==> src/rtl/seq_div_nc_pkg.sv <==
// -----------------------------------------------------------------------------
// seq_div_pkg
// Shared types and width constants for the sequential restoring divider
// seq_div_nc. The divider recovers one multiplier operand from a 2W-bit
// product and the other W-bit operand.
//   W            : divisor / remainder width
//   DW           : dividend / quotient width (2W)
//   PW           : partial-remainder width (W+1, one guard bit for the trial
//                  subtract sign)
//   CW           : iteration counter width, wide enough to count 0..2W
//   DBZ_QUOTIENT : quotient reported when the divisor is zero
// -----------------------------------------------------------------------------
package seq_div_pkg;

    localparam int W  = 4;
    localparam int DW = 2 * W;
    localparam int PW = W + 1;
    localparam int CW = $clog2(2 * W + 1);

    typedef enum logic [1:0] {
        IDLE = 2'd0,
        BUSY = 2'd1,
        DONE = 2'd2
    } state_e;

    localparam logic [DW-1:0] DBZ_QUOTIENT = '1;

endpackage

==> src/rtl/seq_div_nc_if.sv <==
// -----------------------------------------------------------------------------
// seq_div_nc_if
// Operand / result handshake bundle for seq_div_nc.
//   in_valid, in_ready   : operand handshake (producer -> divider)
//   dividend [DW]        : product to divide
//   divisor  [W]         : known operand
//   out_valid, out_ready : result handshake (divider -> consumer)
//   quotient [DW]        : recovered operand
//   remainder [W]        : dividend mod divisor
//   div_by_zero          : divisor was zero for this result
// master = the side driving operands and consuming results (the testbench /
// surrounding flow); slave = the divider.
// -----------------------------------------------------------------------------
interface seq_div_nc_if import seq_div_pkg::*; ();

    logic          in_valid;
    logic          in_ready;
    logic [DW-1:0] dividend;
    logic [W-1:0]  divisor;
    logic          out_valid;
    logic          out_ready;
    logic [DW-1:0] quotient;
    logic [W-1:0]  remainder;
    logic          div_by_zero;

    modport master (
        output in_valid, dividend, divisor, out_ready,
        input  in_ready, out_valid, quotient, remainder, div_by_zero
    );

    modport slave (
        input  in_valid, dividend, divisor, out_ready,
        output in_ready, out_valid, quotient, remainder, div_by_zero
    );

endinterface

==> src/rtl/seq_div_nc_div_step.sv <==
// -----------------------------------------------------------------------------
// div_step
// One combinational restoring-division iteration: shift the next dividend bit
// into the partial remainder, trial-subtract the divisor, keep the difference
// if it did not go negative.
//   p_i     [PW] : current partial remainder
//   q_msb_i      : dividend bit being brought down (MSB of the Q shift reg)
//   d_i     [W]  : divisor
//   p_o     [PW] : next partial remainder
//   q_bit_o      : quotient bit produced by this iteration
// -----------------------------------------------------------------------------
module div_step
    import seq_div_pkg::*;
(
    input  logic [PW-1:0] p_i,
    input  logic          q_msb_i,
    input  logic [W-1:0]  d_i,
    output logic [PW-1:0] p_o,
    output logic          q_bit_o
);

    logic [PW-1:0] shifted;
    logic [PW-1:0] trial;
    logic          unused_p_msb;

    // After any kept subtract P < D, so P's guard bit is always zero here;
    // only the low W bits take part in the shift.
    assign unused_p_msb = p_i[W];

    assign shifted = {p_i[W-1:0], q_msb_i};
    assign trial   = shifted - {1'b0, d_i};

    // shifted < 2D, so a negative trial wraps to >= 2^W and sets the guard bit;
    // a non-negative trial is < D and leaves it clear.
    assign q_bit_o = ~trial[W];
    assign p_o     = q_bit_o ? trial : shifted;

endmodule

==> src/rtl/seq_div_nc.sv <==
// -----------------------------------------------------------------------------
// seq_div_nc
// Sequential unsigned restoring divider, one quotient bit per cycle, MSB first.
// Back-computes a multiplier operand from a product: quotient = dividend /
// divisor, remainder = dividend % divisor. A zero divisor finishes at once
// with quotient all ones, remainder = dividend low bits and div_by_zero set.
//   clk   : clock, rising edge
//   rst_n : synchronous active-low reset, aborts any division in progress
//   bus   : seq_div_nc_if.slave operand / result handshake
// Latency: result valid 2W+1 edges after the accept edge (counting that edge),
// one edge for divide-by-zero. Results hold under unbounded backpressure and
// remain on the outputs until the next accepted operand set.
// -----------------------------------------------------------------------------
module seq_div_nc
    import seq_div_pkg::*;
(
    input  logic          clk,
    input  logic          rst_n,
    seq_div_nc_if.slave   bus
);

    state_e        state_q;
    logic          in_ready_q;
    logic          out_valid_q;
    logic [DW-1:0] quotient_q;
    logic [W-1:0]  remainder_q;
    logic          dbz_q;

    logic [PW-1:0] p_q;
    logic [DW-1:0] q_q;
    logic [W-1:0]  d_q;
    logic [CW-1:0] cnt_q;

    logic [PW-1:0] p_d;
    logic          q_bit_d;
    logic [DW-1:0] q_d;

    div_step u_step (
        .p_i     (p_q),
        .q_msb_i (q_q[DW-1]),
        .d_i     (d_q),
        .p_o     (p_d),
        .q_bit_o (q_bit_d)
    );

    // Q doubles as dividend shifter and quotient accumulator.
    assign q_d = {q_q[DW-2:0], q_bit_d};

    always_ff @(posedge clk) begin
        if (!rst_n) begin
            state_q     <= IDLE;
            in_ready_q  <= 1'b1;
            out_valid_q <= 1'b0;
            quotient_q  <= '0;
            remainder_q <= '0;
            dbz_q       <= 1'b0;
            p_q         <= '0;
            q_q         <= '0;
            d_q         <= '0;
            cnt_q       <= '0;
        end else begin
            case (state_q)
                IDLE: begin
                    if (bus.in_valid) begin
                        q_q        <= bus.dividend;
                        d_q        <= bus.divisor;
                        p_q        <= '0;
                        cnt_q      <= '0;
                        dbz_q      <= 1'b0;
                        in_ready_q <= 1'b0;
                        if (bus.divisor != '0) begin
                            state_q <= BUSY;
                        end else begin
                            state_q     <= DONE;
                            out_valid_q <= 1'b1;
                            quotient_q  <= DBZ_QUOTIENT;
                            remainder_q <= bus.dividend[W-1:0];
                            dbz_q       <= 1'b1;
                        end
                    end
                end
                BUSY: begin
                    p_q   <= p_d;
                    q_q   <= q_d;
                    cnt_q <= cnt_q + CW'(1);
                    // Final iteration: publish this cycle's step result directly.
                    if (cnt_q == CW'(DW - 1)) begin
                        state_q     <= DONE;
                        out_valid_q <= 1'b1;
                        quotient_q  <= q_d;
                        remainder_q <= p_d[W-1:0];
                    end
                end
                DONE: begin
                    if (bus.out_ready) begin
                        state_q     <= IDLE;
                        out_valid_q <= 1'b0;
                        in_ready_q  <= 1'b1;
                    end
                end
                default: begin
                    state_q     <= IDLE;
                    out_valid_q <= 1'b0;
                    in_ready_q  <= 1'b1;
                end
            endcase
        end
    end

    assign bus.in_ready    = in_ready_q;
    assign bus.out_valid   = out_valid_q;
    assign bus.quotient    = quotient_q;
    assign bus.remainder   = remainder_q;
    assign bus.div_by_zero = dbz_q;

endmodule

==> src/flat_wrapper.sv <==
// flat-port wrapper written by rule: the top's interface ports become plain ports
module seq_div_nc_flat import seq_div_pkg::*;
  (clk, rst_n, bus_in_valid, bus_dividend, bus_divisor, bus_out_ready, bus_in_ready, bus_out_valid, bus_quotient, bus_remainder, bus_div_by_zero);
  seq_div_nc_if bus_i ();
  input  logic clk;
  input  logic rst_n;
  input wire logic [$bits(bus_i.in_valid)-1:0] bus_in_valid;
  input wire logic [$bits(bus_i.dividend)-1:0] bus_dividend;
  input wire logic [$bits(bus_i.divisor)-1:0] bus_divisor;
  input wire logic [$bits(bus_i.out_ready)-1:0] bus_out_ready;
  output wire logic [$bits(bus_i.in_ready)-1:0] bus_in_ready;
  output wire logic [$bits(bus_i.out_valid)-1:0] bus_out_valid;
  output wire logic [$bits(bus_i.quotient)-1:0] bus_quotient;
  output wire logic [$bits(bus_i.remainder)-1:0] bus_remainder;
  output wire logic [$bits(bus_i.div_by_zero)-1:0] bus_div_by_zero;
  assign bus_i.in_valid = bus_in_valid;
  assign bus_i.dividend = bus_dividend;
  assign bus_i.divisor = bus_divisor;
  assign bus_i.out_ready = bus_out_ready;
  assign bus_in_ready = bus_i.in_ready;
  assign bus_out_valid = bus_i.out_valid;
  assign bus_quotient = bus_i.quotient;
  assign bus_remainder = bus_i.remainder;
  assign bus_div_by_zero = bus_i.div_by_zero;
  seq_div_nc u_core (.clk(clk), .rst_n(rst_n), .bus(bus_i));
endmodule
==> config.mk <==
export PLATFORM = ihp-sg13g2
export DESIGN_NAME = seq_div_nc_flat
export DESIGN_NICKNAME = d
export VERILOG_FILES = /design/src/rtl/seq_div_nc_pkg.sv /design/src/rtl/seq_div_nc_if.sv /design/src/rtl/seq_div_nc_div_step.sv /design/src/rtl/seq_div_nc.sv /design/src/flat_wrapper.sv
export SDC_FILE = /design/constraint.sdc
export NUM_CORES = 1
export LEC_CHECK = 0
export BUFFER_PORTS_ARGS = -buffer_cell sg13g2_buf_2
export CAP_MARGIN = 20
export CORE_MARGIN = 20
export CORE_UTILIZATION = 50
export CTS_BUF_LIST = sg13g2_buf_16
export DETAILED_ROUTE_END_ITERATION = 12
export HOLD_SLACK_MARGIN = 0.03
export PLACE_DENSITY = 0.77
export SYNTH_ARGS = -nofsm -noshare
export SYNTH_HDL_FRONTEND = slang
export SYNTH_HIERARCHICAL = 1
export SYNTH_SLANG_ARGS = --single-unit
==> constraint.sdc <==
create_clock -name clk -period 1.7 [get_ports clk]
set_input_delay 0.255 -clock clk [delete_from_list [all_inputs] [get_ports clk]]
set_output_delay 0.255 -clock clk [all_outputs]
set_load 0.005 [all_outputs]
==> flow_summary.json, run 1 <==
{
  "cts-root-to-sink-buffers": 2,
  "resized_gates_after_cts": 0,
  "report.final.slew_viol_count": 0,
  "outcome": "finished, final reports clean",
  "worstSetupPathType": "register to register",
  "synthCells": 235,
  "power.share.sequential_pct": 50.4,
  "globalRoutemetal3Util_pct": 9.17,
  "flow.area_growth_from_synthesis_pct": 24.0,
  "post-cts-setup-buffer-count": 0,
  "fp.coreArea_sq_um": 7110,
  "viasPerCell": 5.56,
  "detail_route.first_pass.iterations": 4,
  "grt_antenna_before_repair": 0,
  "fin_nets": 327,
  "highest_count_cells_in_the_layout_ignoring_fill_and_taps": "sg13g2_dfrbpq_1, sg13g2_tiehi, sg13g2_buf_2, sg13g2_o21ai_1, sg13g2_nand2_1",
  "metal3_wirelength_um": 2880,
  "insertion_delay_ns": 0.16,
  "ctsHoldBuffers": 0,
  "setup_tns_ns": 0,
  "cp_slowest_stage_delay_ns": 0.25,
  "wl_metal4_um": 141,
  "fp.dieH_um": 126,
  "final_layout_size_suffix_gt1_share_pct": 17.6,
  "postRouteAntennaNets": 0,
  "endpoint_kind": "register",
  "grt_start_max_net_pins": 9,
  "power.clock.fraction_pct": 43.2,
  "drt_drc_violations_left": 0,
  "dpl.cell_count": 300,
  "timing.critical_path.slowest_stage_cell": "sg13g2_nand4_1",
  "port_buffers": 30,
  "finalWeightedCongestion": 0.494,
  "wire_per_inst_um": 21.0,
  "groute.usage.overall_pct": 6.05,
  "fp.dieArea_sq_um": 15900,
  "first_pass_grt_wire_length_um": 10600,
  "synth_area_per_cell_sq_um": 15.7,
  "n_tap_cell": 0,
  "finish.cell_count_without_fillers": 312,
  "clk_pin_slew_ns": 0.02,
  "finalSetupViolations": 0,
  "final_util_pct": 64.6,
  "worst_rel_slew_slack_pct": 86.0,
  "power.switching_uw": 409,
  "grt_busiest_layer": "Metal2",
  "fin_skew_ns": 0.00268,
  "design_power_uw": 2470,
  "yosys_warnings": 5,
  "start_util_pct": 52.0,
  "detailedPlacementHpwl_um": 4960,
  "numCtsBuffers": 9,
  "io_pins": 31,
  "drv_fanout": 0,
  "crit_path_frequent_cell": "sg13g2_o21ai_1",
  "netlist_area_sq_um": 3700,
  "routedLengthmetal2_um": 3540,
  "post-route-min-period_ns": 1.49,
  "global_route.usage.metal2_pct": 15.9,
  "min-delay-path-class": "primary input to register",
  "first_global_vias": 1759,
  "drtIter0Drc": 96,
  "routed_wirelength_um": 6570,
  "path_cells": "nor2b_1 > nor2_1 > o21ai_1 > nand4_1 > nor3_1 > nand2b_1 > nand2_1 > a21o_1 > o21ai_1",
  "unrepaired_setup_endpoints_after_global_routing": "no",
  "die_width_um": 126,
  "cts_root_buffer": "sg13g2_buf_16",
  "hold_viol_final": 0,
  "tritoncts_clock_tree": "built",
  "arrival_ns": 1.53,
  "peakVddDrop_v": 0.00600,
  "comb_power_share_pct": 6.4,
  "worst_slew_pin_slew_ns": 0.350,
  "share_of_the_cycle_needed_by_the_critical_path_after_routing_pct": 87.8,
  "via_count": 1736,
  "worst_setup_path_start_kind": "register",
  "crit_fanout": 6,
  "swShare_pct": 16.6,
  "num_rows": 22,
  "metal4_usage_pct": 0,
  "antenna_diodes": 0,
  "final_area_sq_um": 4590,
  "cts_sinks": 37,
  "postPlaceCellArea_sq_um": 4160,
  "overflow": 0,
  "worst-endpoint-required_ns": 1.73,
  "drv_cap": 0,
  "power.internal_uw": 2060,
  "cts.htree.levels": 3,
  "leakagePower_uw": 0.183,
  "p_per_area_nw_per_um2": 538,
  "maxClockFrequency_ghz": 0.670
}
==> worst max-delay path: cells and delay by family (launching register included) <==
family             cells  cell delay [ns]
AOI/OAI and AO/OA      3             0.29
and+or+nand+nor        6             0.86
DFF                    1             0.22
==> metal layers <==
layer / part of all wire (%) / vias up
Metal1: - / 943
Metal2: 54 / 753
Metal3: 44 / 40
Metal4: 2.1 / 0
Metal5: 0 / -
==> flip-flops by register name (all words and copies together) (netlist names) <==
| signal | count |
|---|---|
| u_core/bus.div_by_zero | 1 |
| u_core/bus.in_ready | 1 |
| u_core/bus.out_valid | 1 |
| u_core/bus.quotient | 8 |
| u_core/bus.remainder | 4 |
| u_core/cnt_q | 4 |
| u_core/d_q | 4 |
| u_core/p_q | 4 |
| u_core/q_q | 8 |
| u_core/state_q | 2 |
==> layout make-up <==
class,count,area [sq um]
clock buffers,9,408
clock inverters,3,16.3
fillers,378,2520
inverters,19,105
multi-input cells,165,1610
flip-flops and latches,37,1810
tie cells,37,269
repair buffers,42,368
==> path summary, 6_finish.rpt <==
kind	depth (start not counted)	from	slack, ns	to
worst min-delay path	3	bus_divisor[1]	0.28	u_core/d_q[1]$_SDFFE_PN0P_
worst max register to register	9	u_core/p_q[1]$_SDFFE_PN0P_	0.21	u_core/bus.remainder[1]$_SDFFE_PN0P_
worst min register to register	2	u_core/bus.remainder[2]$_SDFFE_PN0P_	0.29	u_core/bus.remainder[2]$_SDFFE_PN0P_
worst max-delay path	9	u_core/p_q[1]$_SDFFE_PN0P_	0.21	u_core/bus.remainder[1]$_SDFFE_PN0P_
==> metrics by stage <==
step                      hold slack, ns  setup slack, ns
after global routing               0.287           0.0683
after detailed placement           0.283            0.238
after CTS                          0.280            0.231
after floorplan                    0.276            0.380
after global placement             0.280            0.318
final                              0.284            0.208
==> power by group through the flow <==
| stage | logic (uW) | registers, uW | clock network [uW] |
|---|---|---|---|
| finish | 158 | 1250 | 1070 |
| global route | 177 | 1250 | 1110 |
| CTS | 156 | 1250 | 1080 |
| detailed placement | 154 | 1250 | 0 |
| global placement | 151 | 1250 | 0 |
| floorplan | 118 | 1250 | 0 |
No activity file was read; power rests on OpenSTA's default activity.
==> run 2, diff against run 1 <==
==> constraint.sdc (replaced) <==
create_clock -name clk -period 1.7 [get_ports clk]
set_input_delay 0.085 -clock clk [delete_from_list [all_inputs] [get_ports clk]]
set_output_delay 0.085 -clock clk [all_outputs]
set_load 0.005 [all_outputs]
==> run 2 against run 1 <==
Net effect:
- clock power about the same
- hold slack worse by 0.18 ns
- setup slack worse by 0.0078 ns
- count of clock-buffer cells in the layout is the same
- sequential power about the same
- highest routed layer unchanged
- sequential cell count unchanged
- sequential share of layout area hardly changed
- largest cell class unchanged
- combinational power is essentially flat
==> flow_summary.json, run 2 (synthesis gave the netlist of run 1 again) <==
{
  "outcome": "finished, final reports clean",
  "cts_root_buffer": "sg13g2_buf_16",
  "routed_wirelength_um": 6800,
  "antenna_diodes": 0,
  "fin_nets": 327,
  "start_util_pct": 52.0,
  "cp_slowest_stage_delay_ns": 0.25,
  "arrival_ns": 1.53,
  "drt_drc_violations_left": 0,
  "leakagePower_uw": 0.183,
  "overflow": 0,
  "numCtsBuffers": 9,
  "cts_sinks": 37,
  "final_area_sq_um": 4580,
  "timing.critical_path.slowest_stage_cell": "sg13g2_nand4_1",
  "tritoncts_clock_tree": "built",
  "endpoint_kind": "register",
  "worst-endpoint-required_ns": 1.73,
  "fp.dieH_um": 126,
  "layout.filler_cells": 369,
  "fin_skew_ns": 0.00409,
  "via_count": 1780,
  "worst_setup_path_start_kind": "register",
  "setup_tns_ns": 0,
  "drv_cap": 0,
  "n_tap_cell": 0,
  "report.final.slew_viol_count": 0,
  "fp.dieArea_sq_um": 15900,
  "first_pass_grt_wire_length_um": 10900,
  "wl_metal4_um": 174,
  "unrepaired_setup_endpoints_after_global_routing": "no",
  "post-route-min-period_ns": 1.50,
  "first_global_vias": 1737,
  "grt_start_max_net_pins": 9,
  "clk_pin_slew_ns": 0.02,
  "groute.usage.overall_pct": 6.24,
  "die_width_um": 126,
  "flow.area_growth_from_synthesis_pct": 24.0,
  "resized_gates_after_cts": 0,
  "finalSetupViolations": 0,
  "crit_fanout": 5,
  "insertion_delay_ns": 0.16,
  "share_of_the_cycle_needed_by_the_critical_path_after_routing_pct": 88.2,
  "cts-root-to-sink-buffers": 2,
  "grt_antenna_before_repair": 0,
  "peakVddDrop_v": 0.00340,
  "cts.htree.levels": 3,
  "viasPerCell": 5.71,
  "drtIter0Drc": 97,
  "wire_per_inst_um": 21.8,
  "design_power_uw": 2470,
  "detail_route.first_pass.iterations": 4,
  "worst_rel_slew_slack_pct": 86.1,
  "maxClockFrequency_ghz": 0.667,
  "postRouteAntennaNets": 0,
  "port_buffers": 30,
  "routedLengthmetal2_um": 3850,
  "metal3_wirelength_um": 2780,
  "finalWeightedCongestion": 0.495,
  "drv_fanout": 0,
  "p_per_area_nw_per_um2": 538,
  "io_pins": 31,
  "fp.coreArea_sq_um": 7110,
  "whs_ns": 0.109,
  "ctsHoldBuffers": 0,
  "worst_slew_pin_slew_ns": 0.348,
  "min-delay-path-class": "primary input to register",
  "highest_count_cells_in_the_layout_ignoring_fill_and_taps": "sg13g2_dfrbpq_1, sg13g2_tiehi, sg13g2_buf_2, sg13g2_o21ai_1, sg13g2_nand2_1",
  "hold_viol_final": 0,
  "detailedPlacementHpwl_um": 5160,
  "worstSetupPathType": "register to register",
  "post-cts-setup-buffer-count": 0,
  "final_layout_size_suffix_gt1_share_pct": 17.3,
  "postPlaceCellArea_sq_um": 4160,
  "crit_path_frequent_cell": "sg13g2_o21ai_1",
  "num_rows": 22,
  "path_cells": "nor2b_2 > a221oi_1 > o21ai_1 > nand4_1 > nor3_1 > nand2b_1 > nand2_1 > a21o_1 > o21ai_1"
}
## run 2: per-layer routing
metal	share of wire (%)	vias up	global-route usage (%)
Metal5	0	-	0
Metal4	2.6	0	0
Metal1	-	950	-
Metal2	57	784	17.3
Metal3	41	46	8.79
## run 2: final timing paths
check	start	end	slack (ns)	depth (start not counted)
hold / removal	bus_divisor[3]	u_core/d_q[3]$_SDFFE_PN0P_	0.11	3
setup / recovery	u_core/d_q[0]$_SDFFE_PN0P_	u_core/bus.remainder[1]$_SDFFE_PN0P_	0.20	9
setup reg to reg	u_core/d_q[0]$_SDFFE_PN0P_	u_core/bus.remainder[1]$_SDFFE_PN0P_	0.20	9
hold reg to reg	u_core/bus.remainder[3]$_SDFFE_PN0P_	u_core/bus.remainder[3]$_SDFFE_PN0P_	0.28	2
## run 2: metrics by stage
step           utilization (%)  std cells  worst slack [ns]
2_1_floorplan                -        271             0.380
3_3_place_gp              58.6        300             0.318
3_5_place_dp              58.6        300             0.216
4_1_cts                   64.5        312             0.213
5_1_grt                   64.5        312            0.0693
6_report                  64.5        312             0.200
## run 2: cell type report
class | count | area (sq um) | share of cell area (%)
clock buffers | 9 | 408 | 8.90
inverters | 19 | 105 | 2.30
flip-flops and latches | 37 | 1810 | 39.5
clock inverters | 3 | 16.3 | 0.356
repair buffers | 42 | 367 | 7.99
multi-input cells | 165 | 1610 | 35.1
tie cells | 37 | 269 | 5.86
## run 2: report_power, final
group	switching, uW	internal (uW)	total, uW
registers	22.5	1220	1250
logic	95.1	63.1	158
clock network	291	772	1060
total	408	2060	2470
## run 2: worst max-delay path: cells and delay by family (launching register included)
kind	cells	cell delay (ns)
compound gates	4	0.47
flops	1	0.20
simple gates	5	0.71
==> run 3, diff against run 2 <==
Settings changed: CORE_UTILIZATION 50 to 40, PLACE_DENSITY 0.77 to 0.65.
==> run 3 against run 2 <==
Net effect:
- clock power is essentially flat
- global-route usage shrank 1.0 points
- maximum frequency shrank 1.0%
- sequential share of layout area is essentially flat
- largest cell class unchanged
- critical path type unchanged
- routed wire length shrank 4.6%
- critical endpoint unchanged
- via count shrank 3.3%
==> flow_summary.json, run 3 (synthesis gave the netlist of run 1 again) <==
{
  "share_of_the_cycle_needed_by_the_critical_path_after_routing_pct": 89.2,
  "fp.coreArea_sq_um": 8670,
  "cts_sinks": 37,
  "cts.htree.levels": 3,
  "power.internal_uw": 2060,
  "finish.cell_count_without_fillers": 313,
  "fp.dieArea_sq_um": 18500,
  "detail_route.first_pass.iterations": 4,
  "maxClockFrequency_ghz": 0.660,
  "final_area_sq_um": 4590,
  "worstSetupPathType": "register to register",
  "resized_gates_after_cts": 0,
  "highest_count_cells_in_the_layout_ignoring_fill_and_taps": "sg13g2_dfrbpq_1, sg13g2_tiehi, sg13g2_buf_2, sg13g2_o21ai_1, sg13g2_nand2_1",
  "numCtsBuffers": 9,
  "first_global_vias": 1716,
  "overflow": 0,
  "wire_per_inst_um": 20.7,
  "worst_setup_path_start_kind": "register",
  "fin_nets": 328,
  "hold_viol_final": 0,
  "setup_tns_ns": 0,
  "swShare_pct": 16.5,
  "final_layout_size_suffix_gt1_share_pct": 17.3,
  "grt_start_max_net_pins": 9,
  "arrival_ns": 1.54,
  "tritoncts_clock_tree": "built",
  "ctsHoldBuffers": 0,
  "worst_slew_pin_slew_ns": 0.373,
  "via_count": 1721,
  "postPlaceCellArea_sq_um": 4160,
  "clk_pin_slew_ns": 0.02,
  "port_buffers": 30,
  "finalWeightedCongestion": 0.480,
  "start_util_pct": 42.7,
  "power.clock.fraction_pct": 43.2,
  "cts-root-to-sink-buffers": 2,
  "min-delay-path-class": "primary input to register",
  "finalSetupViolations": 0,
  "outcome": "finished, final reports clean",
  "n_tap_cell": 0,
  "flow.area_growth_from_synthesis_pct": 24.0,
  "insertion_delay_ns": 0.16,
  "power.share.sequential_pct": 50.5,
  "leakagePower_uw": 0.277,
  "report.final.slew_viol_count": 0,
  "post-cts-setup-buffer-count": 0,
  "unrepaired_setup_endpoints_after_global_routing": "no",
  "cts_root_buffer": "sg13g2_buf_16",
  "first_pass_grt_wire_length_um": 10500,
  "comb_power_share_pct": 6.3,
  "drt_drc_violations_left": 0,
  "p_per_area_nw_per_um2": 537,
  "drtIter0Drc": 98,
  "endpoint_kind": "register",
  "fp.dieH_um": 136,
  "grt_antenna_before_repair": 0,
  "antenna_diodes": 0,
  "power.switching_uw": 406,
  "post-route-min-period_ns": 1.52,
  "drv_cap": 0,
  "design_power_uw": 2470,
  "groute.usage.overall_pct": 5.23,
  "dpl.cell_count": 301,
  "die_width_um": 136,
  "crit_fanout": 5,
  "postRouteAntennaNets": 0,
  "routed_wirelength_um": 6480,
  "peakVddDrop_v": 0.00355,
  "num_rows": 24,
  "io_pins": 31,
  "viasPerCell": 5.50,
  "worst_rel_slew_slack_pct": 85.1,
  "detailedPlacementHpwl_um": 5180,
  "worst-endpoint-required_ns": 1.73,
  "fin_skew_ns": 0.00340,
  "drv_fanout": 0
}
## run 3: cell types whose count changed in the layout (fill, tap and decap cells not counted), sizes merged
| cell | before | now |
|---|---|---|
| buf | 51 | 52 |
## run 3: final cells by class
cell class,count,area (sq um)
Inverter,19,105
Sequential cell,37,1810
Fill cell,504,4080
Tie cell,37,269
Multi-Input combinational cell,165,1610
Clock inverter,3,16.3
Clock buffer,9,408
Timing Repair Buffer,43,368
## run 3: through the flow
step | hold WS (ns) | setup slack, ns | util (%)
global route | 0.109 | 0.0870 | 52.9
floorplan | 0.191 | 0.380 | -
global placement | 0.271 | 0.301 | 48.0
CTS | 0.103 | 0.194 | 52.9
detailed placement | 0.274 | 0.205 | 48.0
finish | 0.112 | 0.184 | 52.9
## run 3: worst paths after layout
kind                                             from                              endpoint  slack, ns  cells after the start
hold / removal                         bus_divisor[2]            u_core/d_q[2]$_SDFFE_PN0P_       0.11                      3
setup / recovery           u_core/d_q[0]$_SDFFE_PN0P_  u_core/bus.remainder[1]$_SDFFE_PN0P_       0.18                      9
setup reg to reg           u_core/d_q[0]$_SDFFE_PN0P_  u_core/bus.remainder[1]$_SDFFE_PN0P_       0.18                      9
hold reg to reg   u_core/bus.quotient[3]$_SDFFE_PN0P_   u_core/bus.quotient[3]$_SDFFE_PN0P_       0.29                      2
## run 3: layer usage
metal / up-vias / routed length, um / part of all wire (%) / track usage (%)
Metal5: - / 0 / 0 / 0
Metal4: 0 / 69 / 1.1 / 0
Metal3: 21 / 2940 / 45 / 8.33
Metal2: 753 / 3470 / 54 / 13.2
Metal1: 947 / - / - / -
## run 3: worst max-delay path: stages, from the launching register on
cell	delay, ns
sg13g2_dfrbpq_1	0.20
sg13g2_nor2b_2	0.16
sg13g2_a221oi_1	0.14
sg13g2_o21ai_1	0.13
sg13g2_nand4_1	0.25
sg13g2_nor3_1	0.15
sg13g2_nand2b_1	0.10
sg13g2_nand2_1	0.06
sg13g2_a21o_1	0.12
sg13g2_o21ai_1	0.09
## run 3: power groups by stage
stage | sequential (uW) | combinational [uW] | clock (uW)
6_report | 1240 | 156 | 1060
5_1_grt | 1250 | 176 | 1120
4_1_cts | 1240 | 156 | 1080
3_5_place_dp | 1250 | 155 | 0
3_3_place_gp | 1250 | 154 | 0
2_1_floorplan | 1250 | 118 | 0
